### src/rtl/keypad_scanner.sv
// keypad_scanner
// ---------------------------------------------------------------------------
// Scans a 4x4 active-low matrix keypad one column at a time. A key press found
// during scanning must stay stable for DB_CYCLES clocks before it is accepted.
// An accepted press produces a one-cycle key_valid pulse and latches key_code.
// The key is then tracked until a release has also been stable for DB_CYCLES
// clocks, and after that scanning resumes on the next column.
//
// Ports
//   clk          system clock, all logic on the rising edge
//   reset        synchronous, active-high reset
//   row_in[3:0]  keypad row lines, active-low, asynchronous to clk
//   col_out[3:0] keypad column drive, one-hot active-low
//   key_valid    one-cycle pulse on each newly accepted key press
//   key_code     {row_idx, col_idx} of the last accepted key
//   key_pressed  high while a debounced key is held
// ---------------------------------------------------------------------------
module keypad_scanner #(
    parameter int CLK_FREQ         = 27_000_000,
    parameter int DEBOUNCE_TIME_MS = 20,
    parameter int SCAN_DIV         = 27_000
) (
    input  logic       clk,
    input  logic       reset,
    input  logic [3:0] row_in,
    output logic [3:0] col_out,
    output logic       key_valid,
    output logic [3:0] key_code,
    output logic       key_pressed
);

    localparam int DB_CYCLES = (CLK_FREQ / 1000) * DEBOUNCE_TIME_MS;
    localparam int DW_W      = $clog2(SCAN_DIV);
    localparam int DB_W      = $clog2(DB_CYCLES);

    localparam logic [DW_W-1:0] DWELL_MAX  = DW_W'(SCAN_DIV - 1);
    localparam logic [DW_W-1:0] DWELL_ZERO = {DW_W{1'b0}};
    localparam logic [DW_W-1:0] DWELL_ONE  = DW_W'(1);
    localparam logic [DB_W-1:0] DB_MAX     = DB_W'(DB_CYCLES - 1);
    localparam logic [DB_W-1:0] DB_ZERO    = {DB_W{1'b0}};
    localparam logic [DB_W-1:0] DB_ONE     = DB_W'(1);

    typedef enum logic [1:0] {
        ST_SCAN     = 2'd0,
        ST_DEBOUNCE = 2'd1,
        ST_PRESSED  = 2'd2,
        ST_RELEASE  = 2'd3
    } state_t;

    // Index of the lowest low row; the lowest row wins when several are low.
    function automatic logic [1:0] row_enc_f(input logic [3:0] pat);
        logic [1:0] idx;
        if (!pat[0]) begin
            idx = 2'd0;
        end else if (!pat[1]) begin
            idx = 2'd1;
        end else if (!pat[2]) begin
            idx = 2'd2;
        end else begin
            idx = 2'd3;
        end
        return idx;
    endfunction

    // Synchronizer and state
    logic [3:0]      sync_meta_r;
    logic [3:0]      rows_s;
    state_t          state_r;
    logic [1:0]      col_idx_r;
    logic [DW_W-1:0] dwell_r;
    logic [DB_W-1:0] db_cnt_r;
    logic [3:0]      row_pat_r;
    logic [3:0]      col_out_r;
    logic            key_valid_r;
    logic [3:0]      key_code_r;
    logic            key_pressed_r;

    // Next-state values
    state_t          state_s;
    logic [1:0]      col_idx_s;
    logic [DW_W-1:0] dwell_s;
    logic [DB_W-1:0] db_cnt_s;
    logic [3:0]      row_pat_s;
    logic [3:0]      col_out_s;
    logic            key_valid_s;
    logic [3:0]      key_code_s;
    logic            key_pressed_s;

    // Two-flop synchronizer for the asynchronous row lines; idle rows read high.
    always_ff @(posedge clk) begin
        if (reset) begin
            sync_meta_r <= 4'hF;
            rows_s      <= 4'hF;
        end else begin
            sync_meta_r <= row_in;
            rows_s      <= sync_meta_r;
        end
    end

    // State register: FSM state, scan/debounce datapath and registered outputs.
    always_ff @(posedge clk) begin
        if (reset) begin
            state_r       <= ST_SCAN;
            col_idx_r     <= 2'd0;
            dwell_r       <= DWELL_ZERO;
            db_cnt_r      <= DB_ZERO;
            row_pat_r     <= 4'hF;
            col_out_r     <= 4'b1110;
            key_valid_r   <= 1'b0;
            key_code_r    <= 4'h0;
            key_pressed_r <= 1'b0;
        end else begin
            state_r       <= state_s;
            col_idx_r     <= col_idx_s;
            dwell_r       <= dwell_s;
            db_cnt_r      <= db_cnt_s;
            row_pat_r     <= row_pat_s;
            col_out_r     <= col_out_s;
            key_valid_r   <= key_valid_s;
            key_code_r    <= key_code_s;
            key_pressed_r <= key_pressed_s;
        end
    end

    // Next-state logic: column dwell, press qualification and release tracking.
    always_comb begin
        state_s   = state_r;
        col_idx_s = col_idx_r;
        dwell_s   = dwell_r;
        db_cnt_s  = db_cnt_r;
        row_pat_s = row_pat_r;
        case (state_r)
            ST_SCAN: begin
                // Rows are only looked at on the last dwell cycle, by which time
                // the synchronizer holds values taken while this column was driven.
                if (dwell_r == DWELL_MAX) begin
                    dwell_s = DWELL_ZERO;
                    if (rows_s == 4'hF) begin
                        col_idx_s = col_idx_r + 2'd1;
                    end else begin
                        row_pat_s = rows_s;
                        db_cnt_s  = DB_MAX;
                        state_s   = ST_DEBOUNCE;
                    end
                end else begin
                    dwell_s = dwell_r + DWELL_ONE;
                end
            end
            ST_DEBOUNCE: begin
                if (rows_s != row_pat_r) begin
                    state_s   = ST_SCAN;
                    col_idx_s = col_idx_r + 2'd1;
                    dwell_s   = DWELL_ZERO;
                end else if (db_cnt_r == DB_ZERO) begin
                    state_s = ST_PRESSED;
                end else begin
                    db_cnt_s = db_cnt_r - DB_ONE;
                end
            end
            ST_PRESSED: begin
                // Only an all-released pattern matters here; extra keys are ignored.
                if (rows_s == 4'hF) begin
                    state_s  = ST_RELEASE;
                    db_cnt_s = DB_MAX;
                end else begin
                    state_s = ST_PRESSED;
                end
            end
            ST_RELEASE: begin
                if (rows_s != 4'hF) begin
                    state_s = ST_PRESSED;
                end else if (db_cnt_r == DB_ZERO) begin
                    state_s   = ST_SCAN;
                    col_idx_s = col_idx_r + 2'd1;
                    dwell_s   = DWELL_ZERO;
                end else begin
                    db_cnt_s = db_cnt_r - DB_ONE;
                end
            end
            default: begin
                state_s   = ST_SCAN;
                col_idx_s = 2'd0;
                dwell_s   = DWELL_ZERO;
            end
        endcase
    end

    // Output logic: next values of the registered outputs.
    always_comb begin
        key_valid_s   = 1'b0;
        key_code_s    = key_code_r;
        key_pressed_s = 1'b0;
        col_out_s     = ~(4'b0001 << col_idx_s);
        // The pulse and code are produced on the same edge that enters PRESSED.
        if ((state_r == ST_DEBOUNCE) && (rows_s == row_pat_r) && (db_cnt_r == DB_ZERO)) begin
            key_valid_s = 1'b1;
            key_code_s  = {row_enc_f(row_pat_r), col_idx_r};
        end else begin
            key_valid_s = 1'b0;
        end
        if ((state_s == ST_PRESSED) || (state_s == ST_RELEASE)) begin
            key_pressed_s = 1'b1;
        end else begin
            key_pressed_s = 1'b0;
        end
    end

    assign col_out     = col_out_r;
    assign key_valid   = key_valid_r;
    assign key_code    = key_code_r;
    assign key_pressed = key_pressed_r;

endmodule

### config.mk
export PLATFORM = asap7
export DESIGN_NAME = keypad_scanner
export DESIGN_NICKNAME = d
export VERILOG_FILES = /design/src/rtl/keypad_scanner.sv
export SDC_FILE = /design/constraint.sdc
export NUM_CORES = 1
export LEC_CHECK = 0
export BUFFER_PORTS_ARGS = -buffer_cell BUFx2_ASAP7_75t_R
export CAP_MARGIN = 20
export CORE_MARGIN = 1
export CORE_UTILIZATION = 60
export CORNER = TC
export CTS_CLUSTER_DIAMETER = 25
export DETAILED_ROUTE_END_ITERATION = 16
export GPL_TIMING_DRIVEN = 0
export PLACE_DENSITY = 0.77
export SLEW_MARGIN = 20
export SYNTH_ARGS = -nofsm -noshare
export SYNTH_HDL_FRONTEND = slang
export SYNTH_SLANG_ARGS = --single-unit
export TNS_END_PERCENT = 20
### constraint.sdc
# times in ps, capacitances in fF
create_clock -name clk -period 398 [get_ports clk]
set_clock_uncertainty 5 [all_clocks]
set_input_delay 79.6 -clock clk [delete_from_list [all_inputs] [get_ports clk]]
set_output_delay 79.6 -clock clk [all_outputs]
set_load 1 [all_outputs]
======== Word level (Yosys, flattened, before mapping) ========
Index checks and enable logic that the tools add are counted.
word-level totals
  flip-flop bits (word level) ............. 61
  input bits .............................. 6
  output and inout bits ................... 10
  word-level logic and storage cells ...... 74
cells by class
  add/subtract/negate cells ............... 3
  eq/ne operators ......................... 17
  shift-type cells ........................ 1
  mux-type cells .......................... 31
  bitwise operators ....................... 2
  reductions and logical operators ........ 9
operators with widths
  kind                                                                  count
  20-bit 2-to-1 mux                                                     6
  20-bit one-hot mux with 4 select lines                                1
  15-bit 2-to-1 mux                                                     4
  15-bit one-hot mux with 3 select lines                                1
  2-bit 2-to-1 mux                                                      13
  20-bit logical NOT                                                    1
  20-bit by 1-bit subtractor with 20-bit output, second input constant  1
  15-bit by 1-bit adder with 15-bit output, second input constant       1
  15-bit equality test, second input constant                           1
  2-bit inequality test, second input constant                          7
  2-bit equality test, second input constant                            4
  2-bit one-hot mux with 4 select lines                                 1
  2-bit one-hot mux with 3 select lines                                 1
  5-bit AND reduction                                                   1
  4-bit equality test                                                   1
  4-bit equality test, second input constant                            1
  1-bit 2-to-1 mux                                                      4
  4-bit inequality test                                                 1
  4-bit inequality test, second input constant                          1
  4-bit NOT                                                             1
  4-bit AND reduction                                                   1
  1-bit by 2-bit << shifter with 4-bit output, first input constant     1
  3-bit AND reduction                                                   1
  3-bit nonzero test                                                    1
  6 further kinds                                                       7

======== Longest topological paths before layout ========
Gate-level depths: netlist of the first run.
  depth after elaboration ................. 7
  depth in mapped cells ................... 9
  depth with buffers taken out ............ 6

======== Least setup slack after synthesis of the first run ========
OpenSTA, ideal clock, no wires.
  path type ............................... flip-flop to flip-flop
  start ................................... register db_cnt_r[0]
  end ..................................... register col_idx_r[1]
  setup time .............................. 21.2 ps
  data arrival time ....................... 299.1 ps
  required time ........................... 371.8 ps
  setup slack ............................. 72.7 ps
  stages on the path, launching flop included .. 8
  path buffers ............................ 1
  period minus slack after synthesis ...... 325.3 ps
  path through ............................ DFFHQNx1 > AND5x2 > AND5x2 > AND4x2 > NOR2x2 > BUFx6f > OR5x1 > OAI21x1
on the way
  cells in the longest elaborated chain, start to end .. 4
RTL lines
  item                                   RTL line  source
  start, declared                        71        logic [DB_W-1:0] db_cnt_r;
  start signal, assigned                 116       db_cnt_r <= db_cnt_s;
  20-bit logical NOT                     172       end else if (db_cnt_r == DB_ZERO) begin
  2-bit 2-to-1 mux                       172
  2-bit 2-to-1 mux                       170       if (rows_s != 4'hF) begin
  2-bit one-hot mux with 3 select lines  132       case (state_r)
  end signal, assigned                   114       col_idx_r <= col_idx_s;
  end, declared                          69        logic [1:0] col_idx_r;
No other way between the ends.
A chain may end at the register's enable or synchronous reset.

======== Worst setup path after layout of the first run ========
  start ................................... register dwell_r[6]
  end ..................................... register db_cnt_r[15]
on the way
  cells in the longest elaborated chain, start to end .. 3
RTL lines
  item                             RTL line  source
  start, declared                  70        logic [DW_W-1:0] dwell_r;
  start signal, assigned           115       dwell_r <= dwell_s;
  15-bit equality test             136       if (dwell_r == DWELL_MAX) begin
  2-bit inequality test (no line)  --
  5-bit AND reduction (no line)    --
No other way between the ends.

==> results.ini, run 1 <==
[global_route]
grt_pass1_vias = 2851
grtUsageTotal = 0.0846
gr-total-overflow = 0
grt_pass1_wl_um = 1260
grt_max_degree = 11

[synth]
ys_ff_latch = 60
ys_top_cells_by_area = DFFHQNx1 39%, AOI21x1 5.4%, AND2x2 4.8%
synthesis.nets = 344
syn_inst = 338
ys_types = 37
synth.largest_area_cell = DFFHQNx1
syn-cell-area_um2 = 45.2
seq_area_frac_synth = 0.387
yosys_warnings = 1
syn_area_per_cell_um2 = 0.134
yosys.area.top_type_share = 0.387

[critical_path]
crit_required_ps = 442
cpMaxStageDelayCell = DFFHQNx1
reg2reg_from = dwell_r[6]$_SDFFE_PP0P_
worst_ep_arrival_time_ps = 401
worstPathMaxFanout = 10
critPathBufInv = 2
cp_top_family = simple AND/OR/NAND/NOR gates
cp-startpoint = dwell_r[6]$_SDFFE_PP0P_
path_cells = OR4x1 -> NOR2x1 -> AND4x1 -> BUFx2 -> AO211x2 -> BUFx3 -> AND2x2 -> OA21x2
path_class = reg2reg
max_stage_delay_ps = 69
worstSetupStartpointType = flip-flop
worst_setup_path_end_kind = flip-flop

[clock_tree]
cts_htree_levels = 3
tritoncts = built
post_cts_resized = 0
cts_buffers = 9
numClockSinks = 60
insertion_delay_ps = 61
clock_path_buffers = 2
postCtsSetupBuffers = 0
clk_pin_slew_ps = 33
ctsHoldBuffers = 0
clock-root-buffer = BUFx2

[finish]
layout_common_cells = 60 x DFFHQNx1, 33 x INVx1, 31 x BUFx2
stdcell_count = 430
layout-drive-gt1-share = 0.378
final_nets = 369
final_common_cell = DFFHQNx1
area_growth_pct = 10.0
diodes = 0

[floorplanning]
rows = 31
die_h_um = 10.7
initial_utilization = 0.624
die_x_um = 10.7
design.core.area_um2 = 72.3
die-area_um2 = 114
pin_count = 16

[power_and_ir_drop]
cellPowerDensity_mw_per_mm2 = 6600
p_leak_uw = 0.0514
fin_total_pwr_uw = 328
intPower_uw = 253
switching_share = 0.228
power_frac_clock = 0.415
switchingPower_uw = 74.9
p_comb_frac = 0.036
p_seq_frac = 0.549
ir_worst_vdd_uv = 2510

[route]
wl_m2_um = 297
wl_per_cell_um = 1.71
drc = 0
dr_wl_m4_um = 47
m3WireLength_um = 375
drtPass1Iterations = 4
first_iter_violations = 66
postRouteAntennaNets = 0
via_per_inst = 6.86
wirelength_um = 734
vias = 2951

[sta]
max_freq_mhz = 2800
period_needed_ps = 357
worst_pin_slew_ps = 67.6
grt_setup_unrepaired = no
timing.final.crit_share = 0.896
whs_ps = 30.3
maxSlewHeadroom = 0.789
slew_viol_final = 0
setup-violations-final = 0
hold_violations = 0
setup_tns_ps = 0

[status]
status = finished clean

[placed_design]
place_congestion = 0.539
place_inst = 414
io_buffers = 14
dpl.hpwl_um = 538

[job]
maxCapViolations = 0

[worst_hold_path]
hold_class = in2reg
hp-start = row_in[3]

[registers in the layout, summed over array words and instances (netlist names)]
name         count
key_valid        1
dwell_r         15
key_code         4
col_out          4
state_r          2
rows_s           4
db_cnt_r        20
col_idx_r        2
sync_meta_r      4
row_pat_r        4
[per-layer routing]
layer,GRT usage,part of all wire,vias to the layer above
M7,0,0,-
M5,0.0233,0.016,0
M6,0,0,0
M2,0.189,0.40,1576
M3,0.177,0.51,120
M1,-,-,1236
M4,0.0213,0.064,19
[layout make-up]
| type | count | area [µm²] |
|---|---|---|
| multi-input cells | 231 | 24.9 |
| fillers | 382 | 22.6 |
| flip-flops and latches | 60 | 17.5 |
| well taps | 62 | 1.81 |
| clock buffers | 14 | 1.56 |
| inverters | 34 | 1.50 |
| plain buffers | 13 | 1.22 |
| repair buffers | 14 | 1.02 |
| clock inverters | 2 | 0.146 |
[through the flow]
step,util,setup slack (ps),instance area [µm²]
global route,0.687,31.6,49.7
global placement,0.664,49.3,48.0
detailed placement,0.664,50.4,48.0
floorplan,-,72.7,45.2
CTS,0.687,43.3,49.7
finish,0.687,41.2,49.7
[power groups by stage]
stage | clock [µW] | sequential [µW] | combinational (µW)
detailed placement | 0 | 188 | 11.9
finish | 136 | 180 | 11.9
global placement | 0 | 188 | 11.7
CTS | 137 | 180 | 11.9
global route | 143 | 180 | 12.4
floorplan | 0 | 188 | 9.91
[cells in the mapped netlist]
| master | n |
|---|---|
| OR3x1 | 8 |
| OR2x4 | 1 |
| AND3x1 | 20 |
| DFFHQNx1 | 60 |
| INVx2 | 1 |
| OA21x2 | 17 |
| XNOR2x2 | 4 |
| AND5x2 | 2 |
| AO31x2 | 1 |
| BUFx3 | 2 |
| AND4x1 | 13 |
| OAI21x1 | 7 |
| OA211x2 | 12 |
| AOI211x1 | 1 |
| OAI22x1 | 1 |
| NOR2x2 | 1 |
| NOR3x1 | 2 |
| OR4x1 | 9 |
| BUFx4f | 4 |
| INVx1 | 33 |
| BUFx2 | 6 |
| BUFx6f | 1 |
| NAND3x1 | 1 |
| NOR2x1 | 9 |
| NAND2x1 | 20 |
| OR2x2 | 12 |
| OR5x1 | 6 |
| AND2x2 | 25 |
| OR4x2 | 1 |
| AND5x1 | 4 |
| AO21x1 | 14 |
| AOI21x1 | 21 |
| AND4x2 | 3 |
| AO211x2 | 1 |
| XOR2x2 | 13 |
| OA31x2 | 1 |
| OA33x2 | 1 |
[worst paths after layout]
kind / to / cells past startpoint / slack [ps]
min reg2reg: rows_s[2]$_SDFF_PP1_ / 1 / 36
max: db_cnt_r[15]$_SDFFE_PP0P_ / 8 / 41
min: sync_meta_r[3]$_SDFF_PP1_ / 2 / 30
max reg2reg: db_cnt_r[15]$_SDFFE_PP0P_ / 8 / 41
[cell families after synthesis]
group | after synthesis | share of synthesized area
AOI/OAI and AO/OA | 77 | 0.194
xor gates and xnor gates | 17 | 0.0604
buffers and inverters | 47 | 0.0604
DFF | 60 | 0.387
and+or+nand+nor | 137 | 0.297
Power figures use the tool's default switching activity.
==> inputs of run 2 (changes only) <==
--- a/config.mk
+++ b/config.mk
@@ -6,14 +6,13 @@
 export NUM_CORES = 1
 export LEC_CHECK = 0
 export BUFFER_PORTS_ARGS = -buffer_cell BUFx2_ASAP7_75t_R
-export CAP_MARGIN = 20
 export CORE_MARGIN = 1
 export CORE_UTILIZATION = 60
 export CORNER = TC
 export CTS_CLUSTER_DIAMETER = 25
 export DETAILED_ROUTE_END_ITERATION = 16
 export GPL_TIMING_DRIVEN = 0
-export PLACE_DENSITY = 0.77
+export PLACE_DENSITY_LB_ADDON = 0.12
 export SLEW_MARGIN = 20
 export SYNTH_ARGS = -nofsm -noshare
 export SYNTH_HDL_FRONTEND = slang
==> results.ini, run 2 (synthesis results as in run 1) <==
[clock_tree]
postCtsSetupBuffers = 0  ; unchanged
clock-root-buffer = BUFx2  ; unchanged
cts_buffers = 9  ; unchanged
post_cts_resized = 0  ; unchanged
insertion_delay_ps = 65  ; was 61 ps
clock_path_buffers = 2  ; unchanged
ctsHoldBuffers = 0  ; unchanged
clk_pin_slew_ps = 37  ; was 33 ps
tritoncts = built  ; unchanged
numClockSinks = 60  ; unchanged
cts_htree_levels = 3  ; unchanged

[critical_path]
reg2reg_from = dwell_r[6]$_SDFFE_PP0P_  ; unchanged
cpMaxStageDelayCell = DFFHQNx1  ; unchanged
path_class = reg2reg  ; unchanged
worst_ep_arrival_time_ps = 406  ; was 401 ps
max_stage_delay_ps = 70  ; was 69 ps
path_cells = OR4x1 -> NOR2x1 -> AND4x1 -> BUFx2 -> AO211x2 -> BUFx3 -> AND2x2 -> OA21x2  ; unchanged
cp_top_family = simple AND/OR/NAND/NOR gates  ; unchanged
crit_required_ps = 447  ; was 442 ps
critPathBufInv = 2  ; unchanged
r2r-end = db_cnt_r[15]$_SDFFE_PP0P_  ; unchanged
cp-endpoint = db_cnt_r[15]$_SDFFE_PP0P_  ; unchanged
ff2ff_path_depth = 8  ; unchanged
worstSetupStartpointType = flip-flop  ; unchanged
r2r_slack_ps = 41  ; about the same
cp-startpoint = dwell_r[6]$_SDFFE_PP0P_  ; unchanged
crit_cells = 8  ; unchanged
worst_setup_path_end_kind = flip-flop  ; unchanged
worstPathMaxFanout = 10  ; unchanged

[finish]
area_growth_pct = 10.7  ; was 10.0%
final_common_cell = DFFHQNx1  ; unchanged
layout_common_cells = 60 x DFFHQNx1, 33 x INVx1, 29 x BUFx2  ; was 60 x DFFHQNx1, 33 x INVx1, 31 x BUFx2
final_nets = 369  ; unchanged
final_area_um2 = 50.0  ; was 49.7 µm²
final-seq-area_um2 = 17.5  ; unchanged
layout-drive-gt1-share = 0.378  ; unchanged
largest_reg_flops = 20  ; unchanged
diodes = 0  ; unchanged
fillers = 382  ; unchanged
multi_input_area_um2 = 24.9  ; unchanged
largestRegisters = db_cnt_r: 20 flops, dwell_r: 15 flops  ; unchanged
largest_register = db_cnt_r  ; unchanged

[route]
postRouteAntennaNets = 0  ; unchanged
vias = 3029  ; was 2951
drc = 0  ; unchanged
first_iter_violations = 93  ; was 66
m3WireLength_um = 398  ; was 375 µm
via_per_inst = 7.04  ; was 6.86
wl_per_cell_um = 1.76  ; was 1.71 µm
wl_m2_um = 289  ; was 297 µm
dr_wl_m4_um = 50  ; was 47 µm
wirelength_um = 757  ; was 734 µm
drtPass1Iterations = 3  ; was 4

[placed_design]
dpl.hpwl_um = 546  ; was 538 µm
postPlaceCellArea_um2 = 48.0  ; unchanged
io_buffers = 14  ; unchanged
pre_cts_slack_ps = 46.7  ; was 50.4 ps
place_congestion = 0.535  ; was 0.539

[floorplanning]
rows = 31  ; unchanged
pin_count = 16  ; unchanged
initial_utilization = 0.624  ; unchanged
die_x_um = 10.7  ; unchanged
design.core.area_um2 = 72.3  ; unchanged
die-area_um2 = 114  ; unchanged
die_h_um = 10.7  ; unchanged

[sta]
max_freq_mhz = 2800  ; about the same
worst_pin_slew_ps = 67.8  ; was 67.6 ps
grt_setup_unrepaired = no  ; unchanged
period_needed_ps = 357  ; about the same
setup-violations-final = 0  ; unchanged
hold_violations = 0  ; unchanged
timing.final.crit_share = 0.897  ; was 0.896
slew_viol_final = 0  ; unchanged
maxSlewHeadroom = 0.788  ; was 0.789
worst_slack_ps = 40.8  ; was 41.2 ps
setup_tns_ps = 0  ; unchanged

[global_route]
grt_pass1_wl_um = 1260  ; about the same
gr-total-overflow = 0  ; unchanged
grtUsageTotal = 0.0864  ; was 0.0846
grt_max_degree = 13  ; was 11
grt_pass1_vias = 2856  ; was 2851

[worst_hold_path]
hold_class = in2reg  ; unchanged

[power_and_ir_drop]
cellPowerDensity_mw_per_mm2 = 6950  ; was 6600 mW/mm²
ir_worst_vdd_uv = 2890  ; was 2510 µV
switchingPower_uw = 85.0  ; was 74.9 µW
p_seq_frac = 0.518  ; was 0.549
p_comb_frac = 0.034  ; was 0.036
intPower_uw = 262  ; was 253 µW
power_frac_clock = 0.448  ; was 0.415
p_leak_uw = 0.0519  ; was 0.0514 µW
switching_share = 0.245  ; was 0.228

[status]
status = finished clean  ; unchanged

[job]
maxCapViolations = 0  ; unchanged

## run 2: cell count changes in the layout (fill, tap and decap cells not counted)
| cell | delta |
|---|---|
| BUFx2 | -2 |
| INVx6 | +2 |
| BUFx10 | -1 |
| BUFx24 | +1 |
| BUFx4f | -1 |
| INVx3 | +1 |
## run 2: worst min path at each step
stage | start | end | slack [ps] | cells past startpoint
floorplan | sync_meta_r[0]$_SDFF_PP1_ | rows_s[0]$_SDFF_PP1_ | 41 | 1
CTS | row_in[2] | sync_meta_r[2]$_SDFF_PP1_ | 25 | 2
detailed placement | sync_meta_r[2]$_SDFF_PP1_ | rows_s[2]$_SDFF_PP1_ | 41 | 1
global route | row_in[1] | sync_meta_r[1]$_SDFF_PP1_ | 20 | 2
global placement | sync_meta_r[0]$_SDFF_PP1_ | rows_s[0]$_SDFF_PP1_ | 41 | 1
finish | row_in[1] | sync_meta_r[1]$_SDFF_PP1_ | 25 | 2
## run 2: layout make-up
class	count	area share
clock buffers	11	0.0306
multi-input cells	231	0.499
well taps	62	0.0362
plain buffers	13	0.0245
clock inverters	5	0.00905
inverters	34	0.0301
repair buffers	14	0.0204
flip-flops and latches	60	0.350
## run 2: metal layers
layer  up-vias  track usage  part of all wire
M1        1236            -                 -
M2        1648        0.184              0.38
M3         124        0.181              0.53
M4          21       0.0281             0.066
M5           0       0.0259             0.024
M6           0            0                 0
M7           -            0                 0
## run 2: metrics by stage
stage           util  total power [µW]  hold slack (ps)  cells
2_1_floorplan      -               198             40.7    338
5_1_grt        0.691               354             20.0    430
3_5_place_dp   0.664               200             40.9    414
6_report       0.691               347             25.5    430
3_3_place_gp   0.664               200             40.7    414
4_1_cts        0.691               347             24.6    430
## run 2: power groups by stage
stage | clock network [µW] | logic (µW) | registers (µW)
5_1_grt | 161 | 12.4 | 180
3_5_place_dp | 0 | 11.9 | 188
4_1_cts | 155 | 12.0 | 180
2_1_floorplan | 0 | 9.91 | 188
6_report | 156 | 12.0 | 180
3_3_place_gp | 0 | 11.7 | 188
==> inputs of run 3 (changes only) <==
--- a/config.mk
+++ b/config.mk
@@ -6,10 +6,12 @@
 export NUM_CORES = 1
 export LEC_CHECK = 0
 export BUFFER_PORTS_ARGS = -buffer_cell BUFx2_ASAP7_75t_R
+export CORE_ASPECT_RATIO = 1.75
 export CORE_MARGIN = 1
 export CORE_UTILIZATION = 60
 export CORNER = TC
 export CTS_CLUSTER_DIAMETER = 25
+export CTS_CLUSTER_SIZE = 25
 export DETAILED_ROUTE_END_ITERATION = 16
 export GPL_TIMING_DRIVEN = 0
 export PLACE_DENSITY_LB_ADDON = 0.12
==> results.ini, run 3 (synthesis results as in run 1) <==
[route]
drtPass1Iterations = 4  ; was 3
wl_per_cell_um = 1.77  ; was 1.76 µm
via_per_inst = 6.71  ; was 7.04
wirelength_um = 802  ; was 757 µm
drc = 0  ; unchanged
dr_wl_m4_um = 35  ; was 50 µm
m3WireLength_um = 485  ; was 398 µm
postRouteAntennaNets = 0  ; unchanged
vias = 3034  ; was 3029
wl_m2_um = 255  ; was 289 µm
first_iter_violations = 37  ; was 93

[clock_tree]
tritoncts = built  ; unchanged
numClockSinks = 60  ; unchanged
post_cts_resized = 0  ; unchanged
ctsHoldBuffers = 0  ; unchanged
insertion_delay_ps = 62  ; was 65 ps
clock_path_buffers = 2  ; unchanged
cts_buffers = 9  ; unchanged
cts_htree_levels = 3  ; unchanged
clk_pin_slew_ps = 22  ; was 37 ps
clock-root-buffer = BUFx4  ; was BUFx2
postCtsSetupBuffers = 0  ; unchanged

[sta]
maxSlewHeadroom = 0.787  ; was 0.788
slew_viol_final = 0  ; unchanged
period_needed_ps = 353  ; was 357 ps
worst_pin_slew_ps = 68.1  ; was 67.8 ps
worst_slack_ps = 44.6  ; was 40.8 ps
grt_setup_unrepaired = no  ; unchanged
setup_tns_ps = 0  ; unchanged
timing.final.crit_share = 0.888  ; was 0.897
max_freq_mhz = 2830  ; was 2800 MHz
setup-violations-final = 0  ; unchanged
hold_violations = 0  ; unchanged

[finish]
largest_register = db_cnt_r  ; unchanged
final_nets = 369  ; unchanged
layout_common_cells = 60 x DFFHQNx1, 33 x INVx1, 25 x AND2x2  ; was 60 x DFFHQNx1, 33 x INVx1, 29 x BUFx2
largestRegisters = db_cnt_r: 20 flops, dwell_r: 15 flops  ; unchanged
area_growth_pct = 14.4  ; was 10.7%
largest_reg_flops = 20  ; unchanged
final_common_cell = DFFHQNx1  ; unchanged
stdcell_count = 452  ; was 430
diodes = 0  ; unchanged
layout-drive-gt1-share = 0.378  ; unchanged

[placed_design]
pre_cts_slack_ps = 48.5  ; was 46.7 ps
place_congestion = 0.538  ; was 0.535
place_inst = 436  ; was 414
io_buffers = 14  ; unchanged
dpl.hpwl_um = 618  ; was 546 µm

[critical_path]
worst_setup_path_end_kind = flip-flop  ; unchanged
worst_ep_arrival_time_ps = 398  ; was 406 ps
worstPathMaxFanout = 10  ; unchanged
path_class = reg2reg  ; unchanged
worstSetupStartpointType = flip-flop  ; unchanged
crit_required_ps = 443  ; was 447 ps

[floorplanning]
design.core.area_um2 = 73.5  ; was 72.3 µm²
initial_utilization = 0.614  ; was 0.624
die-area_um2 = 115  ; was 114 µm²
pin_count = 16  ; unchanged
rows = 42  ; was 31
die_h_um = 13.5  ; was 10.7 µm
die_x_um = 8.56  ; was 10.7 µm

[power_and_ir_drop]
cellPowerDensity_mw_per_mm2 = 8060  ; was 6950 mW/mm²
p_leak_uw = 0.0537  ; was 0.0519 µW
ir_worst_vdd_uv = 2950  ; was 2890 µV

[global_route]
grtUsageTotal = 0.0896  ; was 0.0864
grt_pass1_vias = 3017  ; was 2856
grt_pass1_wl_um = 1320  ; was 1260 µm
gr-total-overflow = 0  ; unchanged
grt_max_degree = 12  ; was 13

[job]
maxCapViolations = 0  ; unchanged

[status]
status = finished clean  ; unchanged

[worst_hold_path]
hold_class = in2reg  ; unchanged

==> run 3: cell count changes in the layout (fill, tap and decap cells not counted), sizes merged <==
cell | before | now
INV | 39 | 35
BUF | 38 | 42
==> run 3: final timing paths <==
| kind | start | slack (ps) | cells after the start | end |
|---|---|---|---|---|
| setup / recovery | dwell_r[6]$_SDFFE_PP0P_ | 45 | 8 | db_cnt_r[15]$_SDFFE_PP0P_ |
| hold / removal | row_in[1] | 33 | 2 | sync_meta_r[1]$_SDFF_PP1_ |
| setup reg to reg | dwell_r[6]$_SDFFE_PP0P_ | 45 | 8 | db_cnt_r[15]$_SDFFE_PP0P_ |
| hold reg to reg | sync_meta_r[3]$_SDFF_PP1_ | 41 | 1 | rows_s[3]$_SDFF_PP1_ |
==> run 3: power by group <==
group | leakage, µW | internal, µW | switching [µW]
Sequential | 0.0131 | 179 | 1.66
Clock | 0.00439 | 154 | 69.6
Combinational | 0.0362 | 5.28 | 6.72
==> run 3: critical path: stages, from the launching register on <==
cell and delay, ps:
DFFHQNx1 66, OR4x1 55, NOR2x1 22, AND4x1 33
BUFx2 32, AO211x2 41, BUFx3 36, AND2x2 26
OA21x2 20
==> run 3: cell type report <==
type                       instances  area, µm²
fill                             383       21.8
inverter                          34       1.50
buffer                            13       1.22
clock inverter                     1     0.0729
sequential                        60       17.5
tap                               84       2.45
multi-input combinational        231       24.9
clock buffer                      15       2.95
timing repair buffer              14       1.02
==> run 3: stage by stage <==
step | utilization | hold slack [ps] | instance area (µm²) | total power [µW]
finish | 0.703 | 32.6 | 51.6 | 416
global route | 0.703 | 28.2 | 51.6 | 424
CTS | 0.703 | 31.4 | 51.6 | 417
detailed placement | 0.662 | 40.9 | 48.6 | 200
global placement | 0.662 | 40.7 | 48.6 | 200
floorplan | - | 40.7 | 45.2 | 198
==> run 3: per-layer routing <==
metal / track usage / up-vias / share of wire
M3: 0.227 / 116 / 0.60
M2: 0.145 / 1650 / 0.32
M1: - / 1236 / -
M6: 0 / 0 / 0
M4: 0.0212 / 32 / 0.044
M5: 0.0353 / 0 / 0.031
M7: 0 / - / 0
